Note: the PDK is modified. The flow below ran on IHP SG13G2 with a modified .lib file, in which the cells' delays, pin capacitances and power were randomly rescaled. The results are therefore not those of the original IHP SG13G2. The other PDK files (.lef, .gds, wire RC) are unchanged.

<file path="config.mk">
export PLATFORM = ihp-sg13g2
export DESIGN_NAME = full_subtractor_reg
export DESIGN_NICKNAME = d
export VERILOG_FILES = /design/src/rtl/full_subtractor_reg.sv
export SDC_FILE = /design/constraint.sdc
export NUM_CORES = 1
export LEC_CHECK = 0
export BUFFER_PORTS_ARGS = -buffer_cell sg13g2_buf_2
export CORE_AREA = 18 18 81 84
export DETAILED_ROUTE_END_ITERATION = 7
export DIE_AREA = 0 0 99 102
export LIB_FILES = /design/modified/sg13g2_stdcell_typ_1p20V_25C.lib
export SLEW_MARGIN = 20
export SYNTH_ARGS = -nofsm -noshare
export SYNTH_HDL_FRONTEND = slang
export SYNTH_SLANG_ARGS = --single-unit
</file>
<file path="constraint.sdc">
create_clock -name clk -period 0.8 [get_ports clk]
set_clock_uncertainty 0.15 [all_clocks]
set_input_delay 0.16 -clock clk [delete_from_list [all_inputs] [get_ports clk]]
set_output_delay 0.16 -clock clk [all_outputs]
set_load 0.01 [all_outputs]
</file>
<file path="src/rtl/full_subtractor_reg.sv">
// full_subtractor_reg
//   Ripple-borrow subtractor computing A - B - Bin over WIDTH bits, with all
//   results registered. Captures only on cycles where in_valid is high and
//   presents the result one clock later, strobed by out_valid.
//
// Parameters:
//   WIDTH        operand/difference width in bits (1..64)
//
// Ports:
//   clk          rising-edge clock
//   rst_n        asynchronous active-low reset
//   in_valid     operands valid this cycle
//   A            minuend
//   B            subtrahend
//   Bin          borrow-in to bit 0
//   difference   registered (A - B - Bin) mod 2^WIDTH
//   Bout         registered borrow-out of the MSB
//   borrow_chain registered borrow-out of every bit (MSB equals Bout)
//   overflow     registered signed overflow (always 0 when WIDTH == 1)
//   out_valid    high for one cycle per captured operand set
module full_subtractor_reg #(
    parameter int unsigned WIDTH = 1
) (
    input  logic             clk,
    input  logic             rst_n,
    input  logic             in_valid,
    input  logic [WIDTH-1:0] A,
    input  logic [WIDTH-1:0] B,
    input  logic             Bin,
    output logic [WIDTH-1:0] difference,
    output logic             Bout,
    output logic [WIDTH-1:0] borrow_chain,
    output logic             overflow,
    output logic             out_valid
);

    logic [WIDTH-1:0] diff_next;
    logic [WIDTH-1:0] borrow_next;
    logic             overflow_next;

    // Ripple the borrow through a local variable so each bit sees the
    // borrow of the bit below within the same evaluation.
    always_comb begin
        logic borrow_in;
        borrow_in   = Bin;
        diff_next   = '0;
        borrow_next = '0;
        for (int unsigned i = 0; i < WIDTH; i++) begin
            diff_next[i]   = A[i] ^ B[i] ^ borrow_in;
            borrow_next[i] = (~A[i] & B[i]) | (~(A[i] ^ B[i]) & borrow_in);
            borrow_in      = borrow_next[i];
        end
    end

    // Signed overflow is the XOR of the borrows into and out of the sign bit;
    // a single-bit subtractor has no separate sign bit, so it is tied low.
    generate
        if (WIDTH >= 2) begin : g_ovf
            assign overflow_next = borrow_next[WIDTH-1] ^ borrow_next[WIDTH-2];
        end else begin : g_no_ovf
            assign overflow_next = 1'b0;
        end
    endgenerate

    // Data registers load only on in_valid, so undefined operands on idle
    // cycles never reach the outputs.
    always_ff @(posedge clk or negedge rst_n) begin
        if (!rst_n) begin
            difference   <= '0;
            Bout         <= 1'b0;
            borrow_chain <= '0;
            overflow     <= 1'b0;
            out_valid    <= 1'b0;
        end else begin
            out_valid <= in_valid;
            if (in_valid) begin
                difference   <= diff_next;
                Bout         <= borrow_next[WIDTH-1];
                borrow_chain <= borrow_next;
                overflow     <= overflow_next;
            end
        end
    end

endmodule

</file>
<file path="ihp-sg13g2_excerpts/config.mk">
# Excerpt of ihp-sg13g2/config.mk
# A value set with ?= is a default, which the design's own settings replace.
export DONT_USE_CELLS += \
sg13g2_lgcp_1 \
sg13g2_sighold \
sg13g2_slgcp_1 \
sg13g2_dfrbp_2
export CORE_MARGIN ?= 17.5
export PLACE_DENSITY ?= 0.65
export MIN_ROUTING_LAYER    ?= Metal2
export MAX_ROUTING_LAYER    ?= Metal5
</file>
<file path="ihp-sg13g2_excerpts/tech.lef">
# Excerpt of ihp-sg13g2/lef/sg13g2_tech.lef
LAYER Metal1
  TYPE ROUTING ;
  DIRECTION HORIZONTAL ;
  PITCH 0.42 ;
  WIDTH 0.16 ;
END Metal1
LAYER Metal2
  TYPE ROUTING ;
  DIRECTION VERTICAL ;
  PITCH 0.48 ;
  WIDTH 0.20 ;
END Metal2
LAYER Metal3
  TYPE ROUTING ;
  DIRECTION HORIZONTAL ;
  PITCH 0.42 ;
  WIDTH 0.20 ;
END Metal3
LAYER Metal4
  TYPE ROUTING ;
  DIRECTION VERTICAL ;
  PITCH 0.48 ;
  WIDTH 0.20 ;
END Metal4
LAYER Metal5
  TYPE ROUTING ;
  DIRECTION HORIZONTAL ;
  PITCH 0.42 ;
  WIDTH 0.20 ;
END Metal5
# Excerpt of ihp-sg13g2/lef/sg13g2_stdcell.lef
SITE CoreSite
  CLASS CORE ;
  SIZE 0.48 BY 3.78 ;
END CoreSite
</file>
<file path="ihp-sg13g2_excerpts/setRC.tcl">
# Excerpt of ihp-sg13g2/setRC.tcl
# Resistance in kohm and capacitance in pF, per um of wire. Final timing uses extracted values instead.
set_layer_rc -layer Metal2 -resistance 2.53519E-03 -capacitance 1.69121E-04
set_layer_rc -layer Metal3 -resistance 1.54329E-03 -capacitance 1.82832E-04
set_layer_rc -layer Metal4 -resistance 6.31424E-04 -capacitance 1.66454E-04
set_layer_rc -layer Metal5 -resistance 6.84051E-04 -capacitance 8.57431E-05
set_wire_rc -signal -resistance 2.07259E-03 -capacitance 1.73072E-04
set_wire_rc -clock -resistance 2.48603E-03 -capacitance 1.44812E-04
</file>
<file path="ihp-sg13g2_excerpts/modified/cells.lib">
/* Modified .lib (not the original IHP SG13G2 values) */
/* An excerpt, not the whole library; the values are the modified ones that the flow read. It holds,
   for a selection of cell families, the type with the most total area after synthesis of the first
   run. Some cells of the worst setup path after synthesis of the first run are included. Delay
   tables are given for some arcs of that path, cut to the rows and columns near its slews and
   loads. Where several tables fit an arc's edges, the slowest sets its delay; tables that set no
   delay on this path are left out. Further tables are examples, with their first few index points
   only. Other cells, attributes and tables are omitted. */
/* /design/modified/sg13g2_stdcell_typ_1p20V_25C.lib (modified) */
library (sg13g2_stdcell_typ_1p20V_25C) {
  delay_model : table_lookup;
  capacitive_load_unit (1,pf);
  leakage_power_unit : "1pW";
  time_unit : "1ns";
  voltage_unit : "1V";
  input_threshold_pct_fall : 50;
  input_threshold_pct_rise : 50;
  nom_voltage : 1.2;
  output_threshold_pct_fall : 50;
  output_threshold_pct_rise : 50;
  slew_lower_threshold_pct_fall : 20;
  slew_lower_threshold_pct_rise : 20;
  slew_upper_threshold_pct_fall : 80;
  slew_upper_threshold_pct_rise : 80;
  power_lut_template (POWER_7x7ds1) {
    variable_1 : input_transition_time;
    variable_2 : total_output_net_capacitance;
  }
  lu_table_template (TIMING_DELAY_7x7ds1) {
    variable_1 : input_net_transition;
    variable_2 : total_output_net_capacitance;
  }
  power_lut_template (passive_POWER_7x1ds1) {
    variable_1 : input_transition_time;
  }
  cell (sg13g2_a21oi_1) {
    area : 9.072;
    cell_leakage_power : 101.885;
    pin (Y) {
      direction : "output";
      function : "!((A1*A2)+B1)";
      timing () {
        related_pin : "A1";
        timing_sense : negative_unate;
        timing_type : combinational;
        cell_rise (TIMING_DELAY_7x7ds1) {
          index_1 ("0.0186, 0.0966");
          index_2 ("0.001, 0.0234");
          values ( \
            "0.0417501, 0.159046", \
            "0.0646565, 0.187934" \
          );
        }
      }
    }
    pin (A1) {
      direction : "input";
      capacitance : 0.00427977;
    }
    pin (A2) {
      direction : "input";
      capacitance : 0.00433028;
    }
    pin (B1) {
      direction : "input";
      capacitance : 0.00408717;
    }
  }
  cell (sg13g2_buf_1) {
    area : 7.2576;
    cell_leakage_power : 98.1821;
    pin (X) {
      direction : "output";
      function : "A";
      timing () {
        related_pin : "A";
        timing_sense : positive_unate;
        timing_type : combinational;
        cell_rise (TIMING_DELAY_7x7ds1) {
          index_1 ("0.0186, 0.0966, 0.174");
          index_2 ("0.001, 0.0234");
          values ( \
            "0.0347906, 0.0807205", \
            "0.058082, 0.10446", \
            "0.0726516, 0.119545" \
          );
        }
      }
    }
    pin (A) {
      direction : "input";
      capacitance : 0.00228602;
    }
  }
  cell (sg13g2_dfrbpq_1) {
    area : 48.9888;
    cell_leakage_power : 592.199;
    pin (Q) {
      direction : "output";
      function : "IQ";
      timing () {
        related_pin : "CLK";
        timing_sense : non_unate;
        timing_type : rising_edge;
        cell_rise (TIMING_DELAY_7x7ds1) {
          index_1 ("0.0186, 0.0966");
          index_2 ("0.001, 0.0234");
          values ( \
            "0.12036, 0.170598", \
            "0.14929, 0.199971" \
          );
        }
      }
    }
    pin (CLK) {
      direction : "input";
      capacitance : 0.00393295;
      internal_power () {
        rise_power (passive_POWER_7x1ds1) {
          index_1 ("0.0186, 0.0966, 0.174");
          values ( \
            "0.0111573, 0.0107671, 0.0107938" \
          );
        }
      }
    }
    pin (D) {
      direction : "input";
      capacitance : 0.00201586;
    }
    pin (RESET_B) {
      direction : "input";
      capacitance : 0.00722306;
    }
    ff (IQ,IQN) {
      clear : "RESET_B'";
      clocked_on : "CLK";
      next_state : "D";
    }
  }
  cell (sg13g2_inv_1) {
    area : 5.4432;
    cell_leakage_power : 86.9444;
    pin (Y) {
      direction : "output";
      function : "!(A)";
      timing () {
        related_pin : "A";
        timing_sense : negative_unate;
        timing_type : combinational;
        cell_rise (TIMING_DELAY_7x7ds1) {
          index_1 ("0.0186, 0.0966, 0.174");
          index_2 ("0.001, 0.0234");
          values ( \
            "0.0119275, 0.0492402", \
            "0.0231034, 0.0738798", \
            "0.0286864, 0.0933974" \
          );
        }
      }
    }
    pin (A) {
      direction : "input";
      capacitance : 0.00275275;
    }
  }
  cell (sg13g2_mux2_1) {
    area : 18.144;
    cell_leakage_power : 160.12;
    pin (X) {
      direction : "output";
      function : "(!S*A0)+(S*A1)";
      timing () {
        related_pin : "A1";
        timing_sense : positive_unate;
        timing_type : combinational;
        cell_fall (TIMING_DELAY_7x7ds1) {
          index_1 ("0.0186, 0.0966");
          index_2 ("0.001, 0.0234");
          values ( \
            "0.0581961, 0.103061", \
            "0.077205, 0.122662" \
          );
        }
      }
      internal_power () {
        related_pin : "S";
        rise_power (POWER_7x7ds1) {
          index_1 ("0.0186, 0.0966, 0.174");
          index_2 ("0.001, 0.0234");
          values ( \
            "0.00934907, 0.00974109", \
            "0.00925499, 0.00962713", \
            "0.00922286, 0.00952207" \
          );
        }
      }
    }
    pin (A0) {
      direction : "input";
      capacitance : 0.00278055;
    }
    pin (A1) {
      direction : "input";
      capacitance : 0.00288461;
    }
    pin (S) {
      direction : "input";
      capacitance : 0.00505031;
    }
  }
  cell (sg13g2_nand2b_1) {
    area : 9.072;
    cell_leakage_power : 151.769;
    pin (Y) {
      direction : "output";
      function : "!(!A_N*B)";
      timing () {
        related_pin : "A_N";
        timing_sense : positive_unate;
        timing_type : combinational;
        cell_rise (TIMING_DELAY_7x7ds1) {
          index_1 ("0.0186, 0.0966");
          index_2 ("0.001, 0.0234, 0.039");
          values ( \
            "0.0343793, 0.0775916, 0.106315", \
            "0.0563911, 0.0999801, 0.128827" \
          );
        }
      }
    }
    pin (A_N) {
      direction : "input";
      capacitance : 0.00206281;
    }
    pin (B) {
      direction : "input";
      capacitance : 0.00278334;
    }
  }
  cell (sg13g2_o21ai_1) {
    area : 9.072;
    cell_leakage_power : 89.9144;
    pin (Y) {
      direction : "output";
      function : "!((A1+A2)*B1)";
      timing () {
        related_pin : "A1";
        timing_sense : negative_unate;
        timing_type : combinational;
        cell_rise (TIMING_DELAY_7x7ds1) {
          index_1 ("0.0186, 0.0966");
          index_2 ("0.001, 0.0234");
          values ( \
            "0.0521364, 0.174429", \
            "0.0743717, 0.199705" \
          );
        }
      }
    }
    pin (A1) {
      direction : "input";
      capacitance : 0.00461902;
    }
    pin (A2) {
      direction : "input";
      capacitance : 0.00457662;
    }
    pin (B1) {
      direction : "input";
      capacitance : 0.00439719;
    }
  }
  cell (sg13g2_tielo) {
    area : 7.2576;
    cell_leakage_power : 82.7226;
    pin (L_LO) {
      direction : "output";
      function : "0";
    }
  }
  cell (sg13g2_xnor2_1) {
    area : 14.5152;
    cell_leakage_power : 225.93;
    pin (Y) {
      direction : "output";
      function : "!(A^B)";
      timing () {
        related_pin : "B";
        timing_sense : positive_unate;
        timing_type : combinational;
        when : "A";
        cell_fall (TIMING_DELAY_7x7ds1) {
          index_1 ("0.0186, 0.0966");
          index_2 ("0.001, 0.0234");
          values ( \
            "0.0417251, 0.0946502", \
            "0.0602956, 0.11462" \
          );
        }
      }
      internal_power () {
        related_pin : "B";
        rise_power (POWER_7x7ds1) {
          index_1 ("0.0186, 0.0966");
          index_2 ("0.001, 0.0234");
          values ( \
            "0.0116934, 0.0116448", \
            "0.0111977, 0.0114294" \
          );
        }
      }
    }
    pin (A) {
      direction : "input";
      capacitance : 0.0059591;
    }
    pin (B) {
      direction : "input";
      capacitance : 0.00539361;
    }
  }
}
</file>
The following results are with the modified .lib, not the original.
The excerpt's cells in the synthesized netlist of the first run.
Cells by type: dfrbpq_1 (count 3, area 147.0 um2); xnor2_1 (count 2, area 29.0 um2); mux2_1 (count 1, area 18.1 um2); o21ai_1 (count 2, area 18.1 um2); buf_1 (count 2, area 14.5 um2); a21oi_1 (count 1, area 9.1 um2); nand2b_1 (count 1, area 9.1 um2); tielo (count 1, area 7.3 um2); inv_1 (count 1, area 5.4 um2); total (count 14, area 257.6 um2).

Worst setup path after synthesis of the first run, arc by arc. No wires, ideal clock.

Path type: input to register. Arrival at the input port: 0.1600 ns.

Arcs: xnor2_1 (timing arc B to Y, edge in and out fall to fall, input transition 0.0000 ns, fanout 1, output load 0.0054 pF, cell delay 0.0476 ns); xnor2_1 (timing arc B to Y, edge in and out fall to fall, input transition 0.0307 ns, fanout 1, output load 0.0028 pF, cell delay 0.0490 ns); mux2_1 (timing arc A1 to X, edge in and out fall to fall, input transition 0.0227 ns, fanout 1, output load 0.0020 pF, cell delay 0.0613 ns).

Arrival time: 0.3178 ns. Data required time: 0.5594 ns. Path slack: 0.2416 ns.

The following results are with the modified .lib, not the original.
==> results.py, run 1 <==
metrics = {
    "status": {
        "status": "completed",
    },
    "clock_tree": {
        "cts_tree": "built",
        "clockRootBuffer": "buf_2",
        "path_clk_slew_ps": 20,
        "insertion_delay_ps": 100,
        "cts.sink_count": 3,
        "ctsHtreeMaxLevel": 1,
        "postCtsSetupBuffers": 0,
        "clk_path_buf_depth": 2,
        "numCtsBuffers": 3,
    },
    "grt": {
        "grt_use_total": 0.0117,
        "grt_pass1_vias": 144,
        "grt_pass1_wl_um": 972,
        "grt_max_degree": 5,
        "overflow": 0,
        "antenna_found_initial": 0,
    },
    "layout": {
        "regArea_um2": 147,
        "fin_area_um2": 383,
        "multi_input_area_um2": 83.5,
        "fillers": 310,
        "fin_nets": 33,
        "drive_gt1_frac": 0.500,
        "antenna_cells": 0,
        "syn2layout_area_growth_pct": 48.6,
    },
    "placed_design": {
        "place_area_um2": 325,
        "io_buffers": 9,
        "place_congestion": 0.477,
        "dp_slack_ps": 175,
    },
    "timing": {
        "slew_violations": 0,
        "timing.final.ws_setup_ps": 82.8,
        "timing.slew.headroom": 0.970,
        "fin_tns_setup_ps": 0,
        "period_share": 0.896,
        "final-setup-viol-count": 0,
        "final_hold_viol_count": 0,
        "worst-slew-pin-transition_ps": 74.9,
        "fmax_mhz": 1390,
        "drv_fanout": 0,
        "post-route-min-period_ps": 717,
        "hold_ws_ps": 54.6,
        "rsz0062_at_grt": "false",
    },
    "floorplanning": {
        "die_h_um": 102,
        "initial_core_util": 0.0643,
        "ios": 11,
        "fp-row-count": 17,
        "die_w_um": 99,
        "fp.coreArea_mm2": 0.00401,
        "taps": 0,
        "die-area_mm2": 0.0101,
    },
    "drt": {
        "wl_metal2_um": 230,
        "route.metal4.wl_um": 0,
        "ant_nets": 0,
        "routed-via-count": 117,
        "drc_errors": 0,
        "drt_iter0_drc": 12,
        "finalWirelength_um": 674,
        "top_layer": "Metal3",
        "viasPerCell": 4.50,
        "metal3_length_um": 443,
        "routedWlPerCell_um": 25.9,
        "first_pass_iters": 2,
    },
    "critical_path": {
        "cp.required_ps": 650,
        "arrival_ps": 570,
        "setup.worst_path.end_class": "flop",
        "worstSetupPathType": "in2reg",
        "crit_path_max_fanout": 4,
        "reg2regPathDepth": 2,
        "startpoint_type": "input port",
    },
    "synthesis": {
        "synth_cell_types": 9,
        "ys_seq_area_frac": 0.570,
        "yosysWarnings": 1,
        "avgSynthCellArea_um2": 18.4,
        "syn-instance-count": 14,
        "ys_ff_latch": 3,
        "synth_nets": 20,
        "synth_area_um2": 258,
    },
    "pwr": {
        "leakagePower_uw": 0.323,
        "ir_drop_v": 0.00717,
        "p_per_area_mw_per_mm2": 1400,
    },
    "worst_hold_path": {
        "min_path_type": "in2async",
    },
    "flow_run": {
        "maxCapViolCount": 0,
    },
}
-- cell families (layout without fill, tap and decap cells) --
logic type / Yosys count / after routing / synth area share
xor gates and xnor gates: 2 / 2 / 0.113
muxes: 1 / 1 / 0.0704
buffers and inverters: 3 / 15 / 0.0775
other: 1 / 1 / 0.0282
DFF: 3 / 3 / 0.570
and+or+nand+nor: 1 / 1 / 0.0352
AOI/OAI and AO/OA: 3 / 3 / 0.106
-- what timing repair did --
| item | 4_1_cts | 5_1_grt |
|---|---|---|
| hold endpoints to repair | 1 | 0 |
| endpoints found under the setup margin | 0 | 0 |
| hold buffers | 1 | 0 |
| resized for setup | 0 | 0 |
-- sequential cells by signal, summed over array words and instances (netlist names) --
register    count
out_valid       1
Bout            1
difference      1
-- synthesized netlist by cell type, drive strengths merged --
| master | count | area share |
|---|---|---|
| xnor2 | 2 | 0.11 |
| a21oi | 1 | 0.035 |
| dfrbpq | 3 | 0.57 |
| mux2 | 1 | 0.070 |
| nand2b | 1 | 0.035 |
| tielo | 1 | 0.028 |
| o21ai | 2 | 0.070 |
| inv | 1 | 0.021 |
| buf | 2 | 0.056 |
-- critical path, cell delays in order --
cell,delay [ps]
dlygate4sd3_1,240
buf_2,60
o21ai_1,40
o21ai_1,60
-- cell type report --
class	count	share of cell area
multi-input cells	7	0.218
flip-flops and latches	3	0.384
tie cells	1	0.0190
repair buffers	10	0.256
clock buffers	4	0.109
inverters	1	0.0142
-- placed cells by master, fill, tap and decap left out, drive strengths merged --
| master | n |
|---|---|
| a21oi | 1 |
| buf | 13 |
| dfrbpq | 3 |
| dlygate4sd3 | 1 |
| inv | 1 |
| mux2 | 1 |
| nand2b | 1 |
| o21ai | 2 |
| tielo | 1 |
| xnor2 | 2 |
-- power by group --
group / switching, µW / total, µW / internal, µW
logic: 28.1 / 72.8 / 44.7
clock network: 59.3 / 235 / 175
registers: 6.08 / 230 / 223
-- worst paths after layout --
check / end / slack (ps) / startpoint
setup / recovery: Bout / 80 / in_valid
hold / removal: Bout / 50 / rst_n
setup reg to reg: Bout / 330 / Bout
hold reg to reg: difference / 70 / difference
max in group asynchronous: out_valid / 430 / rst_n
min in group clk: difference / 70 / difference
-- stage by stage --
| stage | std cells | power, µW | util |
|---|---|---|---|
| 2_1_floorplan | 14 | 259 | - |
| 3_3_place_gp | 21 | 298 | 0.0810 |
| 3_5_place_dp | 21 | 300 | 0.0810 |
| 4_1_cts | 26 | 543 | 0.0955 |
| 5_1_grt | 26 | 571 | 0.0955 |
| 6_report | 26 | 537 | 0.0955 |
-- routing by layer --
metal | vias up | GRT usage
Metal5 | - | 0
Metal1 | 67 | -
Metal3 | 0 | 0.0253
Metal4 | 0 | 0
Metal2 | 50 | 0.0207
Note: power is estimated with default switching activity, not from simulation.
==> inputs of run 2 (changes only) <==
--- a/config.mk
+++ b/config.mk
@@ -10,6 +10,8 @@
 export DETAILED_ROUTE_END_ITERATION = 7
 export DIE_AREA = 0 0 99 102
 export LIB_FILES = /design/modified/sg13g2_stdcell_typ_1p20V_25C.lib
+export MAX_ROUTING_LAYER = Metal4
+export REMOVE_ABC_BUFFERS = 1
 export SLEW_MARGIN = 20
 export SYNTH_ARGS = -nofsm -noshare
 export SYNTH_HDL_FRONTEND = slang
The following results are with the modified .lib, not the original.
==> run 2 against run 1 <==
  * Die area unchanged
  * Flip-flop and latch count unchanged
  * Worst hold slack improved by 0.89 ps
  * Highest routed layer unchanged
  * Critical path type unchanged
  * Via count increased by 0.85%
  * Non-clock buffer count unchanged
==> results.py, run 2 (synthesis gave the netlist of run 1 again) <==
metrics = {
    "grt": {
        "antenna_found_initial": 0,
        "grt_max_degree": 5,
        "grt_use_total": 0.0148,
        "overflow": 0,
        "grt_pass1_wl_um": 972,
        "grt_pass1_vias": 141,
    },
    "layout": {
        "fin_area_um2": 383,
        "antenna_cells": 0,
        "final_cell_mix": "12 x buf_2, 3 x dfrbpq_1, 2 x xnor2_1, 2 x o21ai_1",
        "syn2layout_area_growth_pct": 48.6,
        "reg_top3": "Bout (1), difference (1), out_valid (1)",
        "fillers": 310,
        "final_common_cell": "buf_2",
        "fin_nets": 33,
        "drive_gt1_frac": 0.500,
        "post-route-util": 0.0955,
    },
    "critical_path": {
        "cp.required_ps": 650,
        "cp_num_buf_inv": 2,
        "cp_slowest_stage_delay_ps": 250,
        "cp_common_cell": "o21ai_1",
        "arrival_ps": 570,
        "setup.worst_path.end_class": "flop",
        "path_delay_family": "buffers and inverters",
        "crit_chain": "dlygate4sd3_1, buf_2, o21ai_1, o21ai_1",
        "startpoint_type": "input port",
        "worstSetupPathType": "in2reg",
        "slowest_stage": "dlygate4sd3_1",
        "reg2reg_slack_ps": 340,
        "crit_path_max_fanout": 4,
    },
    "timing": {
        "worst-slew-pin-transition_ps": 68.7,
        "rsz0062_at_grt": "false",
        "drv_fanout": 0,
        "post-route-min-period_ps": 721,
        "period_share": 0.901,
        "timing.slew.headroom": 0.973,
        "final-setup-viol-count": 0,
        "slew_violations": 0,
        "fmax_mhz": 1390,
        "fin_tns_setup_ps": 0,
        "final_hold_viol_count": 0,
    },
    "drt": {
        "route.metal4.wl_um": 0,
        "routed-via-count": 118,
        "ant_nets": 0,
        "finalWirelength_um": 670,
        "drc_errors": 0,
        "drt_iter0_drc": 17,
        "first_pass_iters": 2,
        "routedWlPerCell_um": 25.8,
        "wl_metal2_um": 217,
        "metal3_length_um": 452,
        "viasPerCell": 4.54,
    },
    "pwr": {
        "swShare": 0.173,
        "ir_drop_v": 0.00120,
        "leakagePower_uw": 0.322,
        "power.share.clock": 0.438,
        "p_per_area_mw_per_mm2": 1400,
        "power_frac_seq": 0.428,
        "p_int_uw": 443,
        "netSwitchingPower_uw": 92.7,
        "p_comb_frac": 0.135,
    },
    "placed_design": {
        "place_area_um2": 325,
        "io_buffers": 9,
        "place_congestion": 0.581,
    },
    "flow_run": {
        "maxCapViolCount": 0,
    },
    "clock_tree": {
        "path_clk_slew_ps": 20,
        "cts.sink_count": 3,
        "cts_resized": 0,
        "clk_path_buf_depth": 2,
        "hold_buffers": 1,
        "ctsHtreeMaxLevel": 1,
        "insertion_delay_ps": 100,
        "postCtsSetupBuffers": 0,
        "numCtsBuffers": 3,
        "cts_tree": "built",
        "clockRootBuffer": "buf_2",
    },
    "floorplanning": {
        "initial_core_util": 0.0643,
        "taps": 0,
        "fp-row-count": 17,
        "die_w_um": 99,
        "die-area_mm2": 0.0101,
        "die_h_um": 102,
        "ios": 11,
        "fp.coreArea_mm2": 0.00401,
    },
    "worst_hold_path": {
        "min_path_type": "in2async",
    },
    "status": {
        "status": "completed",
    },
}
-- run 2: cell counts in the layout (fill, tap and decap cells not counted) --
Identical to the previous run, type by type.
-- run 2: worst register-to-register path, stage by stage, from the launching register on --
cell and delay [ps]:
dfrbpq_1 150, nand2b_1 40, o21ai_1 30
-- run 2: metrics by stage --
step	worst slack, ps	cells	total power [µW]	hold WS (ps)
floorplan	242	12	256	34.8
global placement	180	21	296	65.8
detailed placement	170	21	299	72.2
CTS	75.3	26	542	53.0
global route	37.8	26	567	46.6
finish	78.9	26	536	55.5
-- run 2: layout make-up --
class | instances | area [µm²] | share of cell area
clock buffer | 4 | 41.7 | 0.109
sequential | 3 | 147 | 0.384
multi-input combinational | 7 | 83.5 | 0.218
inverter | 1 | 5.44 | 0.0142
tie | 1 | 7.26 | 0.0190
timing repair buffer | 10 | 98.0 | 0.256
-- run 2: worst paths after layout --
path,start,end,depth (start not counted)
min in group clk,difference,difference,1
worst min-delay path,rst_n,Bout,1
worst min register to register,difference,difference,1
max in group asynchronous,rst_n,difference,1
worst max-delay path,in_valid,Bout,4
worst max register to register,Bout,Bout,2
-- run 2: routing by layer --
layer / vias to the layer above / share of wire / GRT usage
Metal2: 51 / 0.32 / 0.0197
Metal3: 0 / 0.67 / 0.0227
Metal4: 0 / 0 / 0
Metal1: 67 / - / -
Metal5: - / 0 / -
-- run 2: power by group through the flow --
stage          sequential [µW]  clock [µW]  combinational (µW)
3_3_place_gp               230           0                66.1
6_report                   229         235                72.2
3_5_place_dp               231           0                68.3
5_1_grt                    231         257                78.8
2_1_floorplan              235           0                20.9
4_1_cts                    230         240                72.9
==> inputs of run 3 (changes only) <==
--- a/config.mk
+++ b/config.mk
@@ -6,12 +6,13 @@
 export NUM_CORES = 1
 export LEC_CHECK = 0
 export BUFFER_PORTS_ARGS = -buffer_cell sg13g2_buf_2
-export CORE_AREA = 18 18 81 84
+export CORE_AREA = 24 24 87 90
 export DETAILED_ROUTE_END_ITERATION = 7
-export DIE_AREA = 0 0 99 102
+export DIE_AREA = 0 0 111 114
 export LIB_FILES = /design/modified/sg13g2_stdcell_typ_1p20V_25C.lib
 export MAX_ROUTING_LAYER = Metal4
 export REMOVE_ABC_BUFFERS = 1
+export SETUP_SLACK_MARGIN = 0.5
 export SLEW_MARGIN = 20
 export SYNTH_ARGS = -nofsm -noshare
 export SYNTH_HDL_FRONTEND = slang
The following results are with the modified .lib, not the original.
==> run 3 against run 2 <==
  * The flow now finishes with violations (hold timing)
  * First-iteration DRC count is 47% lower
  * Power is 9.3% higher
  * Sequential share of layout area is 10 points lower
  * Worst setup slack better by 110 ps
  * Cell count stayed put
  * Via count is 4.2% lower
  * Die area is 25% higher
  * Core utilization is 4.3 points higher
==> results.py, run 3 (synthesis gave the netlist of run 1 again) <==
metrics = {
    "drt": {
        "drt_iter0_drc": 9,
        "viasPerCell": 4.35,
        "ant_nets": 0,
        "route.metal4.wl_um": 0,
        "routed-via-count": 113,
        "metal3_length_um": 512,
        "routedWlPerCell_um": 30.2,
        "wl_metal2_um": 271,
        "first_pass_iters": 2,
        "finalWirelength_um": 784,
        "drc_errors": 0,
    },
    "clock_tree": {
        "ctsHtreeMaxLevel": 1,
        "clockRootBuffer": "buf_2",
        "cts.sink_count": 3,
        "insertion_delay_ps": 90,
        "path_clk_slew_ps": 20,
        "numCtsBuffers": 3,
        "clk_path_buf_depth": 2,
        "cts_tree": "built",
    },
    "worst_hold_path": {
        "min_path_type": "in2reg",
        "whs_path_depth": 1,
        "min_from": "in_valid",
        "min_to": "out_valid",
    },
    "grt": {
        "antenna_found_initial": 0,
        "grt_use_total": 0.0141,
        "overflow": 0,
        "grt_max_degree": 5,
        "grt_pass1_vias": 134,
        "grt_pass1_wl_mm": 1.11,
    },
    "timing": {
        "hold_ws_ps": -20.0,
        "post-route-min-period_ps": 607,
        "worst-slew-pin-transition_ps": 65.3,
        "slew_violations": 0,
        "timing.slew.headroom": 0.974,
        "fmax_mhz": 1650,
        "drv_fanout": 0,
        "rsz0062_at_grt": "true",
        "final_hold_viol_count": 1,
        "fin_tns_setup_ps": 0,
        "final-setup-viol-count": 0,
        "period_share": 0.759,
    },
    "pwr": {
        "p_per_area_mw_per_mm2": 1110,
        "leakagePower_uw": 0.294,
        "ir_drop_v": 0.000740,
    },
    "layout": {
        "post-route-util": 0.138,
        "drive_gt1_frac": 0.577,
        "multi_input_area_um2": 88.9,
        "regArea_um2": 149,
        "reg_top3": "Bout (1), difference (1), out_valid (1)",
        "fin_area_um2": 526,
        "fin_nets": 33,
        "final_cell_mix": "8 x buf_2, 4 x buf_16, 2 x xnor2_1, 2 x o21ai_1, 2 x dfrbpq_1",
        "final_common_cell": "buf_2",
        "antenna_cells": 0,
        "syn2layout_area_growth_pct": 104,
        "fillers": 288,
    },
    "floorplanning": {
        "initial_core_util": 0.0677,
        "fp.coreArea_mm2": 0.00380,
        "fp-row-count": 16,
        "die_h_um": 114,
        "taps": 0,
        "die_w_um": 111,
        "ios": 11,
        "die-area_mm2": 0.0127,
    },
    "critical_path": {
        "r2r_start": "difference",
        "setup.worst_path.end_class": "output port",
        "slowest_stage": "dfrbpq_2",
        "crit_path_max_fanout": 3,
        "reg2regPathDepth": 2,
        "cp_slowest_stage_delay_ps": 140,
        "crit_chain": "buf_2",
        "worstSetupPathType": "reg2out",
        "startpoint_type": "flop",
        "rr_endpoint": "difference",
        "cp_num_buf_inv": 1,
        "cp.required_ps": 490,
        "reg2reg_slack_ps": 330,
        "arrival_ps": 300,
        "path_delay_family": "flip-flops",
    },
    "placed_design": {
        "io_buffers": 9,
        "place_area_um2": 325,
        "place_congestion": 0.644,
    },
    "status": {
        "violations": "hold timing",
        "status": "finished, violations left",
    },
    "flow_run": {
        "maxCapViolCount": 0,
    },
}
-- run 3: worst max path at each step --
| stage | end | slack, ps | cells past startpoint | startpoint |
|---|---|---|---|---|
| floorplan | difference | 240 | 3 | Bin |
| global placement | difference | 180 | 4 | B |
| detailed placement | difference | 170 | 4 | B |
| CTS | borrow_chain | 180 | 1 | Bout |
| global route | borrow_chain | 170 | 1 | Bout |
| finish | borrow_chain | 190 | 1 | Bout |
-- run 3: metal layers --
layer   vias up  track usage  part of all wire
Metal2       46       0.0189              0.35
Metal3        0       0.0210              0.65
Metal4        0            0                 0
Metal1       67            -                 -
Metal5        -            -                 0
-- run 3: cell type report --
| class | instances | area share |
|---|---|---|
| repair buffers | 10 | 0.445 |
| multi-input cells | 7 | 0.169 |
| tie cells | 1 | 0.0138 |
| clock buffers | 4 | 0.0793 |
| inverters | 1 | 0.0103 |
| flip-flops and latches | 3 | 0.283 |
-- run 3: timing repair --
item                                   in CTS  in global routing
resized for setup                          11                  0
endpoints found under the hold margin       1                  1
setup endpoints to repair                  10                 10
pin swaps                                   2                  4
setup buffers                               1                  0
-- run 3: metrics by stage --
stage	total power (µW)	cells	setup slack, ps
2_1_floorplan	256	12	242
5_1_grt	611	26	174
3_5_place_dp	300	21	171
3_3_place_gp	298	21	175
4_1_cts	593	26	185
6_report	586	26	193
-- run 3: power breakdown --
| group | total (µW) | internal (µW) | switching (µW) |
|---|---|---|---|
| clock | 234 | 175 | 58.7 |
| sequential | 230 | 225 | 4.70 |
| combinational | 122 | 92.0 | 30.3 |
| total | 586 | 492 | 93.7 |
